==> src/rtl/seg_pkg.sv <==
// seg_pkg: seven-segment patterns, digit index type and score limit for the scan driver
package seg_pkg;
    typedef logic [1:0] digit_t;
    localparam logic [6:0] SEG_BLANK = 7'h7F;
    localparam logic [6:0] SEG_DIGITS [10] = '{7'h40, 7'h79, 7'h24, 7'h30, 7'h19,
                                               7'h12, 7'h02, 7'h78, 7'h00, 7'h10};
    localparam logic [6:0] SCORE_MAX = 7'd99;
endpackage

==> src/rtl/seg_scan_driver_decoder.sv <==
// seg_decoder: BCD digit to active-low {g,f,e,d,c,b,a}; blank flag or non-BCD input gives all segments off
module seg_decoder
    import seg_pkg::*;
(
    input  logic [3:0] bcd,
    input  logic       blank,
    output logic [6:0] pat
);
    assign pat = (blank || bcd > 4'd9) ? SEG_BLANK : SEG_DIGITS[bcd];
endmodule

==> src/rtl/seg_scan_driver.sv <==
// seg_scan_driver: 4-digit multiplexed display of time (digits 1:0) and score (digits 3:2).
// Optional low-time blinking is enabled by defining SEG_BLINK_EN.
module seg_scan_driver
    import seg_pkg::*;
#(
    parameter int REFRESH_DIV = 100000
) (
    input  logic       clk,
    input  logic       rst,
    input  logic [4:0] time_value,
    input  logic       tick_1hz,
    input  logic [6:0] score,
    output logic [6:0] seg,
    output logic       dp,
    output logic [3:0] an
);
    localparam int CW = $clog2(REFRESH_DIV);
    logic [CW-1:0] cnt;
    digit_t        idx;
    logic [4:0]    time_sh;
    logic [6:0]    score_sh;
    logic [6:0]    score_sat;
    logic [3:0]    t_ones, t_tens, s_ones, s_tens, bcd;
    logic          slot_end, blink, blank;
    logic [6:0]    pat;
    assign slot_end  = cnt == CW'(REFRESH_DIV - 1);
    assign score_sat = score_sh > SCORE_MAX ? SCORE_MAX : score_sh;
    assign t_ones    = 4'(time_sh % 5'd10);
    assign t_tens    = 4'(time_sh / 5'd10);
    assign s_ones    = 4'(score_sat % 7'd10);
    assign s_tens    = 4'(score_sat / 7'd10);
    assign bcd       = idx == 2'd0 ? t_ones : idx == 2'd1 ? t_tens : idx == 2'd2 ? s_ones : s_tens;
    // Leading-zero suppression on tens digits, plus blinking of the time pair
    assign blank     = (idx == 2'd1 && t_tens == 4'd0) || (idx == 2'd3 && s_tens == 4'd0) ||
                       (blink && !idx[1]);
`ifdef SEG_BLINK_EN
    logic tick_q, blink_phase;
    always_ff @(posedge clk) begin
        if (rst) begin
            tick_q      <= 1'b0;
            blink_phase <= 1'b0;
        end else begin
            tick_q      <= tick_1hz;
            blink_phase <= blink_phase ^ (tick_1hz & ~tick_q);
        end
    end
    assign blink = blink_phase && time_sh >= 5'd1 && time_sh <= 5'd5;
`else
    logic unused_tick;
    assign unused_tick = tick_1hz;
    assign blink       = 1'b0;
`endif
    seg_decoder u_dec (.bcd(bcd), .blank(blank), .pat(pat));
    always_ff @(posedge clk) begin
        if (rst) begin
            cnt      <= '0;
            idx      <= 2'd0;
            time_sh  <= 5'd0;
            score_sh <= 7'd0;
            seg      <= SEG_BLANK;
            dp       <= 1'b1;
            an       <= 4'hF;
        end else begin
            cnt <= slot_end ? '0 : cnt + 1'b1;
            if (slot_end)
                idx <= idx + 1'b1;
            // New values enter only at a frame boundary so a frame never mixes old and new
            if (slot_end && idx == 2'd3) begin
                time_sh  <= time_value;
                score_sh <= score;
            end
            seg <= pat;
            dp  <= !(idx == 2'd2);
            an  <= blank ? 4'hF : ~(4'b0001 << idx);
        end
    end
endmodule

==> config.mk <==
export PLATFORM = asap7
export DESIGN_NAME = seg_scan_driver
export DESIGN_NICKNAME = d
export VERILOG_FILES = /design/src/rtl/seg_pkg.sv /design/src/rtl/seg_scan_driver_decoder.sv /design/src/rtl/seg_scan_driver.sv
export SDC_FILE = /design/constraint.sdc
export NUM_CORES = 1
export LEC_CHECK = 0
export ABC_AREA = 1
export BUFFER_PORTS_ARGS = -buffer_cell BUFx2_ASAP7_75t_R
export CORE_UTILIZATION = 59
export CORNER = TC
export DETAILED_ROUTE_END_ITERATION = 8
export GPL_ROUTABILITY_DRIVEN = 0
export PLACE_DENSITY = 0.81
export SETUP_SLACK_MARGIN = 30.0
export SLEW_MARGIN = 10
export SYNTH_ARGS = -nofsm -noshare
export SYNTH_HDL_FRONTEND = slang
export SYNTH_SLANG_ARGS = --single-unit
==> constraint.sdc <==
# times in ps, capacitances in fF
create_clock -name clk -period 515 [get_ports clk]
set_clock_uncertainty 20 [all_clocks]
set_input_delay 25.75 -clock clk [delete_from_list [all_inputs] [get_ports clk]]
set_output_delay 25.75 -clock clk [all_outputs]
set_load 1 [all_outputs]
==> out/qor.csv, run 1 <==
stage,metric,value,unit
detailed_routing,viasPerCell,5.87,
floorplan,die_w,9.92,um
worst_setup_path,crit_required,541,ps
timing,hold-worst-slack,6.94,ps
placed_design,place_area,39.3,um2
worst_setup_path,cpLargestDelayFamily,simple AND/OR/NAND/NOR gates,
worst_setup_path,cp_num_buf_inv,3,
detailed_routing,first_pass_iters,3,
worst_hold_path,holdPathStages,4,
yosys,avgSynthCellArea,0.120,um2
yosys,yosysTopAreaCellShare,33.9,%
floorplan,ios,27,
yosys,synth_common_cells,"48 x INVx1, 43 x DFFHQNx1, 42 x NAND2x1",
timing,slew_headroom,35.2,%
floorplan,die_h,9.92,um
floorplan,core_area,61.7,um2
yosys,synthArstFlopShare,0,%
clocking,cts.sinks,43,
clocking,ctsRootBufferMaster,BUFx2,
timing,fin_crit,465,ps
worst_setup_path,path_max_fanout,6,
yosys,synth_area_leader_cell,DFFHQNx1,
worst_hold_path,hold_end,score_sh[4]$_SDFFE_PP0P_,
worst_setup_path,endpoint_kind,flip-flop,
floorplan,die_area,98.3,um2
detailed_routing,drtAntennaViolNets,0,
clocking,clk_path_buf_depth,2,
layout,fin_area,42.4,um2
yosys,netlist_instances,307,
clocking,clock_latency,57,ps
detailed_routing,drc,0,
detailed_routing,vias,2434,
worst_setup_path,crit_slowest_cell,DFFHQNx1,
placed_design,place_inst,381,
timing,final-setup-viol-count,0,
global_route,grt_pass1_wl,955,um
detailed_routing,wirelength,538,um
placed_design,port_buffers,25,
layout,n_antenna_cell,0,
timing,hold_viol,0,
layout,layout-drive-gt1-share,36.7,%
yosys,yosys_register_bits,43,
layout,area_growth,14.7,%
yosys,ys_types,34,
outcome,status,completed,
timing,tightestPinTransition,207,ps
yosys,synth_flop_cell,DFFHQNx1,
clocking,clkTransAtPathRegs,44,ps
worst_setup_path,critPathKind,reg -> reg,
global_route,grt_pass1_vias,2315,
yosys,seq_area_frac_synth,33.9,%
layout,final_nets,371,
global_route,grt_max_degree,26,
worst_setup_path,r2r_setup_slack,50,ps
worst_hold_path,hold_class,in -> reg,
timing,fin_setup_tns,0,ps
yosys,post-synth-top-count-cell,INVx1,
timing,post-route-period-util,90.2,%
clocking,htree_levels,2,
worst_hold_path,hp-start,score[4],
power,p_leak,42.2,nW
floorplan,initial_utilization,59.9,%
layout,final_util,68.7,%
timing,fmax,2150,MHz
floorplan,rows,29,
worst_setup_path,slowest_delay,105,ps
yosys,synth_fp_nets,322,
timing,maxSlewViolCount,0,
detailed_routing,routedWlPerCell,1.30,um
job,drv_cap,0,
yosys,synth_area_leaders,"DFFHQNx1 34%, NAND2x1 9.9%, INVx1 5.7%, NOR2x1 5.2%, OA21x2 4.7%",
global_route,grt.total_usage,7.23,%
global_route,grt_overflow,0,
power,powerDensity,4150,nW/um2
timing,rsz0062_at_grt,no,
worst_setup_path,arrival,490,ps
worst_setup_path,r2r_start,score_sh[6]$_SDFFE_PP0P_,
layout,layout.cells.non_filler,415,
worst_setup_path,start_kind,flip-flop,
worst_setup_path,crit_chain,"NOR2x2, NOR2x2, INVx1, NAND3x1, NAND2x1, OA21x2, INVx1, OAI21x1, NAND2x1, AOI21x1, OAI21x1, INVx4, NAND2x2, AND2x2, AO21x2",
power,peakVddDrop,1760,uV
worst_setup_path,reg2reg_depth,15,
worst_setup_path,reg2reg_to,seg[6]$_SDFF_PP1_,
detailed_routing,drt_iter0_markers,27,
clocking,cts_tree,done,
yosys,yosys_warnings,1,
yosys,netlist_area,37.0,um2
placed_design,place_hpwl,397,um
layout,fillers,332,
clocking,cts_buffers,5,
where the power goes:
part	total [mW]	switching (mW)	internal, mW
clock	0.0668	0.0353	0.0315
sequential	0.0990	0.000585	0.0984
combinational	0.0104	0.00440	0.00593
total	0.176	0.0403	0.136
worst max path at each step:
stage          depth (start not counted)           endpoint  slack, ps                      from
6_report                              15  seg[6]$_SDFF_PP1_         50  score_sh[6]$_SDFFE_PP0P_
5_1_grt                               15  seg[3]$_SDFF_PP1_         30  score_sh[6]$_SDFFE_PP0P_
4_1_cts                               15  seg[6]$_SDFF_PP1_         46  score_sh[5]$_SDFFE_PP0P_
3_5_place_dp                          15  seg[6]$_SDFF_PP1_         51  score_sh[5]$_SDFFE_PP0P_
3_3_place_gp                          15  seg[6]$_SDFF_PP1_         57  score_sh[5]$_SDFFE_PP0P_
2_1_floorplan                         17  seg[6]$_SDFF_PP1_        114  score_sh[5]$_SDFFE_PP0P_
per-stage QoR:
stage | total power [mW] | worst slack [ps]
6_report | 0.176 | 50.4
5_1_grt | 0.180 | 30.2
4_1_cts | 0.177 | 46.1
3_5_place_dp | 0.111 | 51.3
3_3_place_gp | 0.110 | 56.8
2_1_floorplan | 0.108 | 114
flip-flops by register name, indices dropped and copies added (netlist names):
signal    flops
cnt          17
score_sh      7
dp            1
idx           2
an            4
time_sh       5
seg           7
layout by cell type, fill, tap and decap left out, drive strengths merged:
master   count
INV         59
BUF         57
NAND2       46
DFFHQN      43
NOR2        26
AND3        19
OA21        17
AND2        14
OAI21       14
OA211       13
AO21        13
AOI21       11
OR3          6
NAND3        5
XOR2         4
AOI211       2
AND4         2
OR5          1
AOI22        1
OR4          1
AND5         1
MAJ          1
CKINVDC      1
final cells by class:
| class | count | area (um2) | area share (%) |
|---|---|---|---|
| clock buffer | 6 | 0.802 | 1.89 |
| multi-input combinational | 197 | 20.4 | 48.1 |
| sequential | 43 | 12.6 | 29.6 |
| timing repair buffer | 51 | 3.72 | 8.76 |
| tap | 58 | 1.69 | 3.99 |
| inverter | 58 | 2.86 | 6.74 |
| clock inverter | 2 | 0.394 | 0.928 |
worst min-delay path: stages:
cell	delay [ps]
BUFx2	15
BUFx2	17
BUFx2	17
OA211x2	30
timing repair:
action / CTS / global route
setup endpoints to repair: 0 / 3
resized for setup: 0 / 1
endpoints found under the hold margin: 15 / 0
hold buffers: 26 / 0
setup buffers: 0 / 0
per-layer routing:
metal | GRT usage (%) | wire length, um | up-vias
M1 | - | - | 1077
M2 | 16.0 | 215 | 1257
M3 | 14.6 | 273 | 78
M4 | 2.69 | 36 | 22
M5 | 1.81 | 12 | 0
M6 | 0 | 0 | 0
M7 | 0 | 0 | -
cells by family after synthesis:
| group | Yosys count | share of synthesized area [%] |
|---|---|---|
| adder cells (fa/ha/maj) | 1 | 0.355 |
| AO/OA/AOI/OAI | 71 | 21.2 |
| XOR/XNOR | 4 | 1.77 |
| AND/OR/NAND/NOR | 121 | 31.9 |
| buffers and inverters | 67 | 10.9 |
| flip-flops | 43 | 33.9 |
Power figures use the tool's default switching activity.
==> run 2: changes to the inputs <==
--- a/config.mk
+++ b/config.mk
@@ -5,12 +5,12 @@
 export SDC_FILE = /design/constraint.sdc
 export NUM_CORES = 1
 export LEC_CHECK = 0
-export ABC_AREA = 1
 export BUFFER_PORTS_ARGS = -buffer_cell BUFx2_ASAP7_75t_R
 export CORE_UTILIZATION = 59
 export CORNER = TC
 export DETAILED_ROUTE_END_ITERATION = 8
 export GPL_ROUTABILITY_DRIVEN = 0
+export HOLD_SLACK_MARGIN = 12.0
 export PLACE_DENSITY = 0.81
 export SETUP_SLACK_MARGIN = 30.0
 export SLEW_MARGIN = 10
==> out/qor.csv, run 2 <==
stage,metric,value,unit,change
layout,top_register,cnt,,
clocking,cts_resized,0,,unchanged
yosys,post-synth-top-count-cell,DFFHQNx1,,
clocking,ctsRootBufferMaster,BUFx2,,
floorplan,die_area,98.0,um2,-0.36%
worst_setup_path,cpLargestDelayFamily,simple AND/OR/NAND/NOR gates,,
yosys,yosys_warnings,1,,unchanged
worst_setup_path,crit_chain,"OR5x1, OR3x1, OR4x1, OR3x1, OR3x1, OR3x1, XOR2x2, AND2x4",,
yosys,avgSynthCellArea,0.122,um2,+1.5%
global_route,grt_overflow,0,,unchanged
layout,fillers,321,,-3.3%
placed_design,place_ws,68.7,ps,+17.4 ps
yosys,synth_area_leaders,"DFFHQNx1 34%, AO21x1 6.9%, OA211x2 6.3%, AND3x1 5.2%, AND2x2 4.8%",,
worst_setup_path,reg2reg_to,cnt[16]$_SDFF_PP0_,,
detailed_routing,drt_iter0_markers,99,,+270%
timing,fin_crit,450,ps,-14.5 ps
global_route,grt_pass1_vias,2589,,+12%
yosys,seq_area_frac_synth,34.1,%,+0.16 points
worst_setup_path,crit_slowest_cell,DFFHQNx1,,
timing,post-route-period-util,87.4,%,-2.8 points
layout,layout-drive-gt1-share,43.6,%,+6.9 points
timing,tightestPinTransition,117,ps,-89.8 ps
power,p_leak,44.8,nW,+6.2%
timing,slew_headroom,63.3,%,+28 points
timing,hold_viol,0,,unchanged
worst_setup_path,endpoint_kind,flip-flop,,
detailed_routing,drtAntennaViolNets,0,,unchanged
worst_setup_path,r2r_start,cnt[0]$_SDFF_PP0_,,
layout,largest_register_ffs,17,,unchanged
worst_setup_path,r2r_setup_slack,65,ps,+15 ps
timing,final-setup-viol-count,0,,unchanged
worst_hold_path,hold_class,in -> reg,,
worst_setup_path,start_kind,flip-flop,,
outcome,status,completed,,
worst_hold_path,holdPathStages,4,,unchanged
layout,final_common_cell,BUFx2,,
power,powerDensity,3730,nW/um2,-10%
worst_setup_path,slowest_delay,74,ps,-31 ps
layout,final_nets,372,,+0.27%
yosys,synth_area_leader_cell,DFFHQNx1,,
worst_setup_path,crit_top_cell,OR3x1,,
yosys,ys_types,31,,-8.8%
yosys,yosys_register_bits,43,,unchanged
clocking,clkTransAtPathRegs,41,ps,-3 ps
worst_setup_path,cp_num_buf_inv,0,,-3
clocking,cts.sinks,43,,unchanged
detailed_routing,drc,0,,unchanged
floorplan,die_h,9.90,um,-0.18%
yosys,yosysTopAreaCellShare,34.1,%,+0.16 points
worst_hold_path,hold_end,cnt[7]$_SDFF_PP0_,,
timing,rsz0062_at_grt,no,,
worst_setup_path,critPathKind,reg -> reg,,
global_route,grt_pass1_wl,1080,um,+13%
worst_setup_path,cp.depth,8,,-7
layout,n_antenna_cell,0,,unchanged
clocking,cts_setup_buffers,0,,unchanged
placed_design,place_hpwl,433,um,+9.1%
yosys,synthArstFlopShare,0,%,unchanged
timing,fin_setup_tns,0,ps,unchanged
detailed_routing,wirelength,628,um,+17%
floorplan,initial_utilization,62.2,%,+2.3 points
worst_hold_path,hp-start,rst,,
yosys,synth_flop_cell,DFFHQNx1,,
detailed_routing,routedWlPerCell,1.52,um,+17%
worst_setup_path,path_max_fanout,5,,-1
worst_setup_path,crit_required,540,ps,about the same
worst_setup_path,reg2reg_depth,8,,-7
worst_setup_path,arrival,475,ps,-15 ps
global_route,grt.total_usage,8.20,%,+0.97 points
floorplan,die_w,9.90,um,-0.18%
floorplan,core_area,59.2,um2,-4.1%
clocking,postCtsHoldBufs,37,,+42%
layout,final_cell_mix,"68 x BUFx2, 43 x DFFHQNx1, 33 x INVx1",,
timing,fmax,2220,MHz,+3.2%
detailed_routing,first_pass_iters,4,,+1
power,peakVddDrop,1360,uV,-23%
floorplan,rows,28,,-3.4%
timing,final.setup.worst_slack,64.9,ps,+14.5 ps
detailed_routing,viasPerCell,6.68,,+14%
clocking,clk_path_buf_depth,2,,unchanged
timing,maxSlewViolCount,0,,unchanged
clocking,cts_buffers,5,,unchanged
floorplan,ios,27,,unchanged
layout,reg_top3,"cnt (17), score_sh (7), seg (7)",,
yosys,netlist_instances,301,,-2.0%
yosys,synth_common_cells,"43 x DFFHQNx1, 33 x INVx1, 29 x AO21x1",,
placed_design,port_buffers,25,,unchanged
layout,area_growth,16.1,%,
clocking,clock_latency,55,ps,about the same
yosys,netlist_area,36.8,um2,-0.47%
clocking,cts_tree,done,,
global_route,grt_max_degree,18,,-31%
clocking,htree_levels,2,,unchanged
yosys,synth_fp_nets,316,,-1.9%
detailed_routing,vias,2765,,+14%
job,drv_cap,0,,unchanged
## run 2: cell count changes after synthesis, sizes merged, moves of 7 or more
cell / delta
NOR2: -20
OA21: -8
AO21: +16
BUF: +8
OA211: +7
OR2: +12
INV: -25
AND2: +7
OR3: +11
NAND2: -30
## run 2: worst max path at each step
| stage | startpoint | to |
|---|---|---|
| floorplan | cnt[0]$_SDFF_PP0_ | cnt[16]$_SDFF_PP0_ |
| global placement | cnt[0]$_SDFF_PP0_ | cnt[16]$_SDFF_PP0_ |
| detailed placement | cnt[0]$_SDFF_PP0_ | cnt[16]$_SDFF_PP0_ |
| CTS | cnt[0]$_SDFF_PP0_ | cnt[16]$_SDFF_PP0_ |
| global route | cnt[0]$_SDFF_PP0_ | cnt[16]$_SDFF_PP0_ |
| finish | cnt[0]$_SDFF_PP0_ | cnt[16]$_SDFF_PP0_ |
## run 2: report_power, final
part | switching, mW | leakage (nW) | internal, mW
Combinational | 0.00401 | 34.7 | 0.00626
Sequential | 0.000950 | 9.46 | 0.0986
Clock | 0.0328 | 0.674 | 0.0166
Total | 0.0378 | 44.8 | 0.121
## run 2: final cells by class
class,instances,area (um2),share of cell area [%]
multi-input cells,208,21.6,50.5
flip-flops and latches,43,12.5,29.3
repair buffers,66,4.87,11.4
well taps,56,1.63,3.82
inverters,33,1.44,3.38
clock buffers,7,0.554,1.30
clock inverters,1,0.102,0.239
## run 2: kinds of logic (layout without fill, tap and decap cells)
kind of cell / count (synthesis) / count (layout) / share of synthesized area, %
AO/OA/AOI/OAI: 88 / 88 / 26.9
XOR/XNOR: 12 / 12 / 5.23
adder cells (fa/ha/maj): 2 / 2 / 0.713
buffers and inverters: 50 / 107 / 7.29
flip-flops: 43 / 43 / 34.1
AND/OR/NAND/NOR: 106 / 106 / 25.9
## run 2: through the flow
stage	cell area, um2	cells	util, %	hold slack, ps	total power [mW]
5_1_grt	42.7	414	72.2	21.7	0.163
3_5_place_dp	39.4	369	66.5	41.7	0.111
3_3_place_gp	39.4	369	66.5	41.5	0.111
4_1_cts	42.7	414	72.2	20.0	0.160
6_report	42.7	414	72.2	21.2	0.159
2_1_floorplan	36.8	301	-	24.4	0.108
## run 2: metal layers
metal / track usage, % / wire length, um / vias up
M7: 0 / 0 / -
M6: 0 / 0 / 0
M5: 2.07 / 17 / 0
M4: 2.32 / 46 / 20
M3: 18.3 / 334 / 135
M2: 16.7 / 229 / 1446
M1: - / - / 1164
## run 2: worst min-delay path: cells and delay by family
family / cells / cell delay, ps
buf+inv: 2 / 33
simple gates: 2 / 57
==> run 3: changes to the inputs <==
--- a/config.mk
+++ b/config.mk
@@ -10,6 +10,7 @@
 export CORNER = TC
 export DETAILED_ROUTE_END_ITERATION = 8
 export GPL_ROUTABILITY_DRIVEN = 0
+export GPL_TIMING_DRIVEN = 0
 export HOLD_SLACK_MARGIN = 12.0
 export PLACE_DENSITY = 0.81
 export SETUP_SLACK_MARGIN = 30.0
==> out/qor.csv, run 3 (synthesized netlist as in run 2, its figures left out) <==
stage,metric,value,unit,change
layout,multi_input_area,21.6,um2,unchanged
timing,rsz0062_at_grt,no,,
detailed_routing,wirelength,664,um,+5.7%
layout,final_common_cell,BUFx2,,
clocking,clkTransAtPathRegs,40,ps,about the same
timing,fmax,2190,MHz,-1.2%
worst_hold_path,hold_class,in -> reg,,
layout,reg_top3,"cnt (17), score_sh (7), seg (7)",,
clocking,clock_latency,56,ps,about the same
timing,final.setup.worst_slack,59.3,ps,-5.64 ps
timing,tightestPinTransition,98.5,ps,-18.9 ps
detailed_routing,m4WireLength,48,um,+4.3%
worst_setup_path,critPathKind,reg -> reg,,
layout,final_cell_mix,"86 x BUFx2, 43 x DFFHQNx1, 33 x INVx1",,
detailed_routing,drc,0,,unchanged
outcome,status,completed,,
clocking,clk_path_buf_depth,2,,unchanged
worst_setup_path,reg2reg_to,cnt[16]$_SDFF_PP0_,,
placed_design,place_ws,68.2,ps,-0.562 ps
placed_design,port_buffers,25,,unchanged
power,peakVddDrop,989,uV,-27%
detailed_routing,wl_m3,352,um,+5.4%
worst_setup_path,endpoint_kind,flip-flop,,
worst_setup_path,reg2reg_depth,8,,unchanged
power,powerDensity,3650,nW/um2,-2.1%
clocking,cts_setup_buffers,0,,unchanged
layout,largest_register_ffs,17,,unchanged
global_route,grt_pass1_wl,1140,um,+5.7%
floorplan,ios,27,,unchanged
detailed_routing,m2Wirelength,248,um,+8.3%
floorplan,die_area,98.0,um2,unchanged
placed_design,place_hpwl,485,um,+12%
layout,fillers,309,,-3.7%
power,p_leak,46.2,nW,+3.1%
worst_setup_path,r2r_start,cnt[0]$_SDFF_PP0_,,
detailed_routing,first_pass_iters,4,,unchanged
clocking,cts_tree,done,,
worst_setup_path,crit_required,540,ps,about the same
clocking,ctsRootBufferMaster,BUFx2,,
floorplan,die_w,9.90,um,unchanged
floorplan,core_area,59.2,um2,unchanged
detailed_routing,viasPerCell,6.72,,+0.65%
worst_setup_path,arrival,481,ps,+6 ps
worst_setup_path,r2r_setup_slack,59,ps,-6 ps
layout,n_antenna_cell,0,,unchanged
job,drv_cap,0,,unchanged
floorplan,initial_utilization,62.2,%,unchanged
global_route,grt.total_usage,8.67,%,+0.47 points
worst_setup_path,path_max_fanout,5,,unchanged
detailed_routing,drtAntennaViolNets,0,,unchanged
timing,maxSlewViolCount,0,,unchanged
timing,hold_viol,0,,unchanged
clocking,cts.sinks,43,,unchanged
worst_setup_path,timing.critical_path.from,cnt[0]$_SDFF_PP0_,,
clocking,cts_resized,0,,unchanged
clocking,htree_levels,2,,unchanged
layout,final_nets,386,,+3.8%
detailed_routing,routedWlPerCell,1.55,um,+2.3%
layout,top_register,cnt,,
layout,seqCellArea,12.5,um2,unchanged
global_route,grt_max_degree,14,,-4
timing,fin_crit,456,ps,+5.64 ps
detailed_routing,vias,2877,,+4.1%
detailed_routing,drt_iter0_markers,55,,-44%
timing,final-setup-viol-count,0,,unchanged
timing,slew_headroom,69.2,%,+5.9 points
layout,layout-drive-gt1-share,45.7,%,+2.1 points
floorplan,rows,28,,unchanged
timing,hold-worst-slack,15.6,ps,-5.52 ps
worst_setup_path,critPathCapture,cnt[16]$_SDFF_PP0_,,
clocking,postCtsHoldBufs,38,,+2.7%
floorplan,die_h,9.90,um,unchanged
global_route,grt_overflow,0,,unchanged
layout,area_growth,18.7,%,
clocking,cts_buffers,5,,unchanged
timing,post-route-period-util,88.5,%,+1.1 points
worst_setup_path,start_kind,flip-flop,,
timing,fin_setup_tns,0,ps,unchanged
global_route,grt_pass1_vias,2683,,+3.6%
==> run 3: stage by stage <==
step / cell area (um2) / total power, mW / utilization [%] / std cells
2_1_floorplan: 36.8 / 0.108 / - / 301
3_3_place_gp: 40.3 / 0.111 / 68.0 / 382
3_5_place_dp: 40.3 / 0.112 / 68.0 / 382
4_1_cts: 43.7 / 0.160 / 73.8 / 428
5_1_grt: 43.7 / 0.164 / 73.8 / 428
6_report: 43.7 / 0.159 / 73.8 / 428
==> run 3: cell type report <==
| class | count | area share [%] |
|---|---|---|
| timing repair buffer | 63 | 10.5 |
| tap | 56 | 3.74 |
| sequential | 43 | 28.7 |
| buffer | 17 | 2.84 |
| clock inverter | 1 | 0.234 |
| multi-input combinational | 208 | 49.4 |
| clock buffer | 7 | 1.27 |
| inverter | 33 | 3.30 |
==> run 3: critical path: stages, from the launching register on <==
cell and delay [ps]:
DFFHQNx1 75, OR5x1 64, OR3x1 48, OR4x1 53, OR3x1 45, OR3x1 45
OR3x1 39, XOR2x2 37, AND2x4 18
==> run 3: worst min path at each step <==
stage	from	end	cells past startpoint
after floorplan	rst	cnt[7]$_SDFF_PP0_	2
after global placement	time_value[1]	time_sh[1]$_SDFFE_PP0P_	2
after detailed placement	time_value[1]	time_sh[1]$_SDFFE_PP0P_	2
after CTS	rst	seg[1]$_SDFF_PP1_	5
after global routing	rst	seg[1]$_SDFF_PP1_	5
final	rst	seg[1]$_SDFF_PP1_	5
==> run 3: routing by layer <==
layer,vias to the layer above,track usage [%],part of all wire [%]
M3,125,19.3,53
M6,0,0,0
M1,1192,-,-
M5,0,2.20,2.3
M2,1543,18.0,37
M4,17,2.23,7.2
M7,-,0,0
==> run 3: where the power goes <==
group,internal [mW],leakage [nW],switching (mW),total (mW)
combinational,0.00664,36.1,0.00412,0.0108
sequential,0.0986,9.46,0.000960,0.0996
clock,0.0166,0.674,0.0325,0.0491
total,0.122,46.2,0.0376,0.159
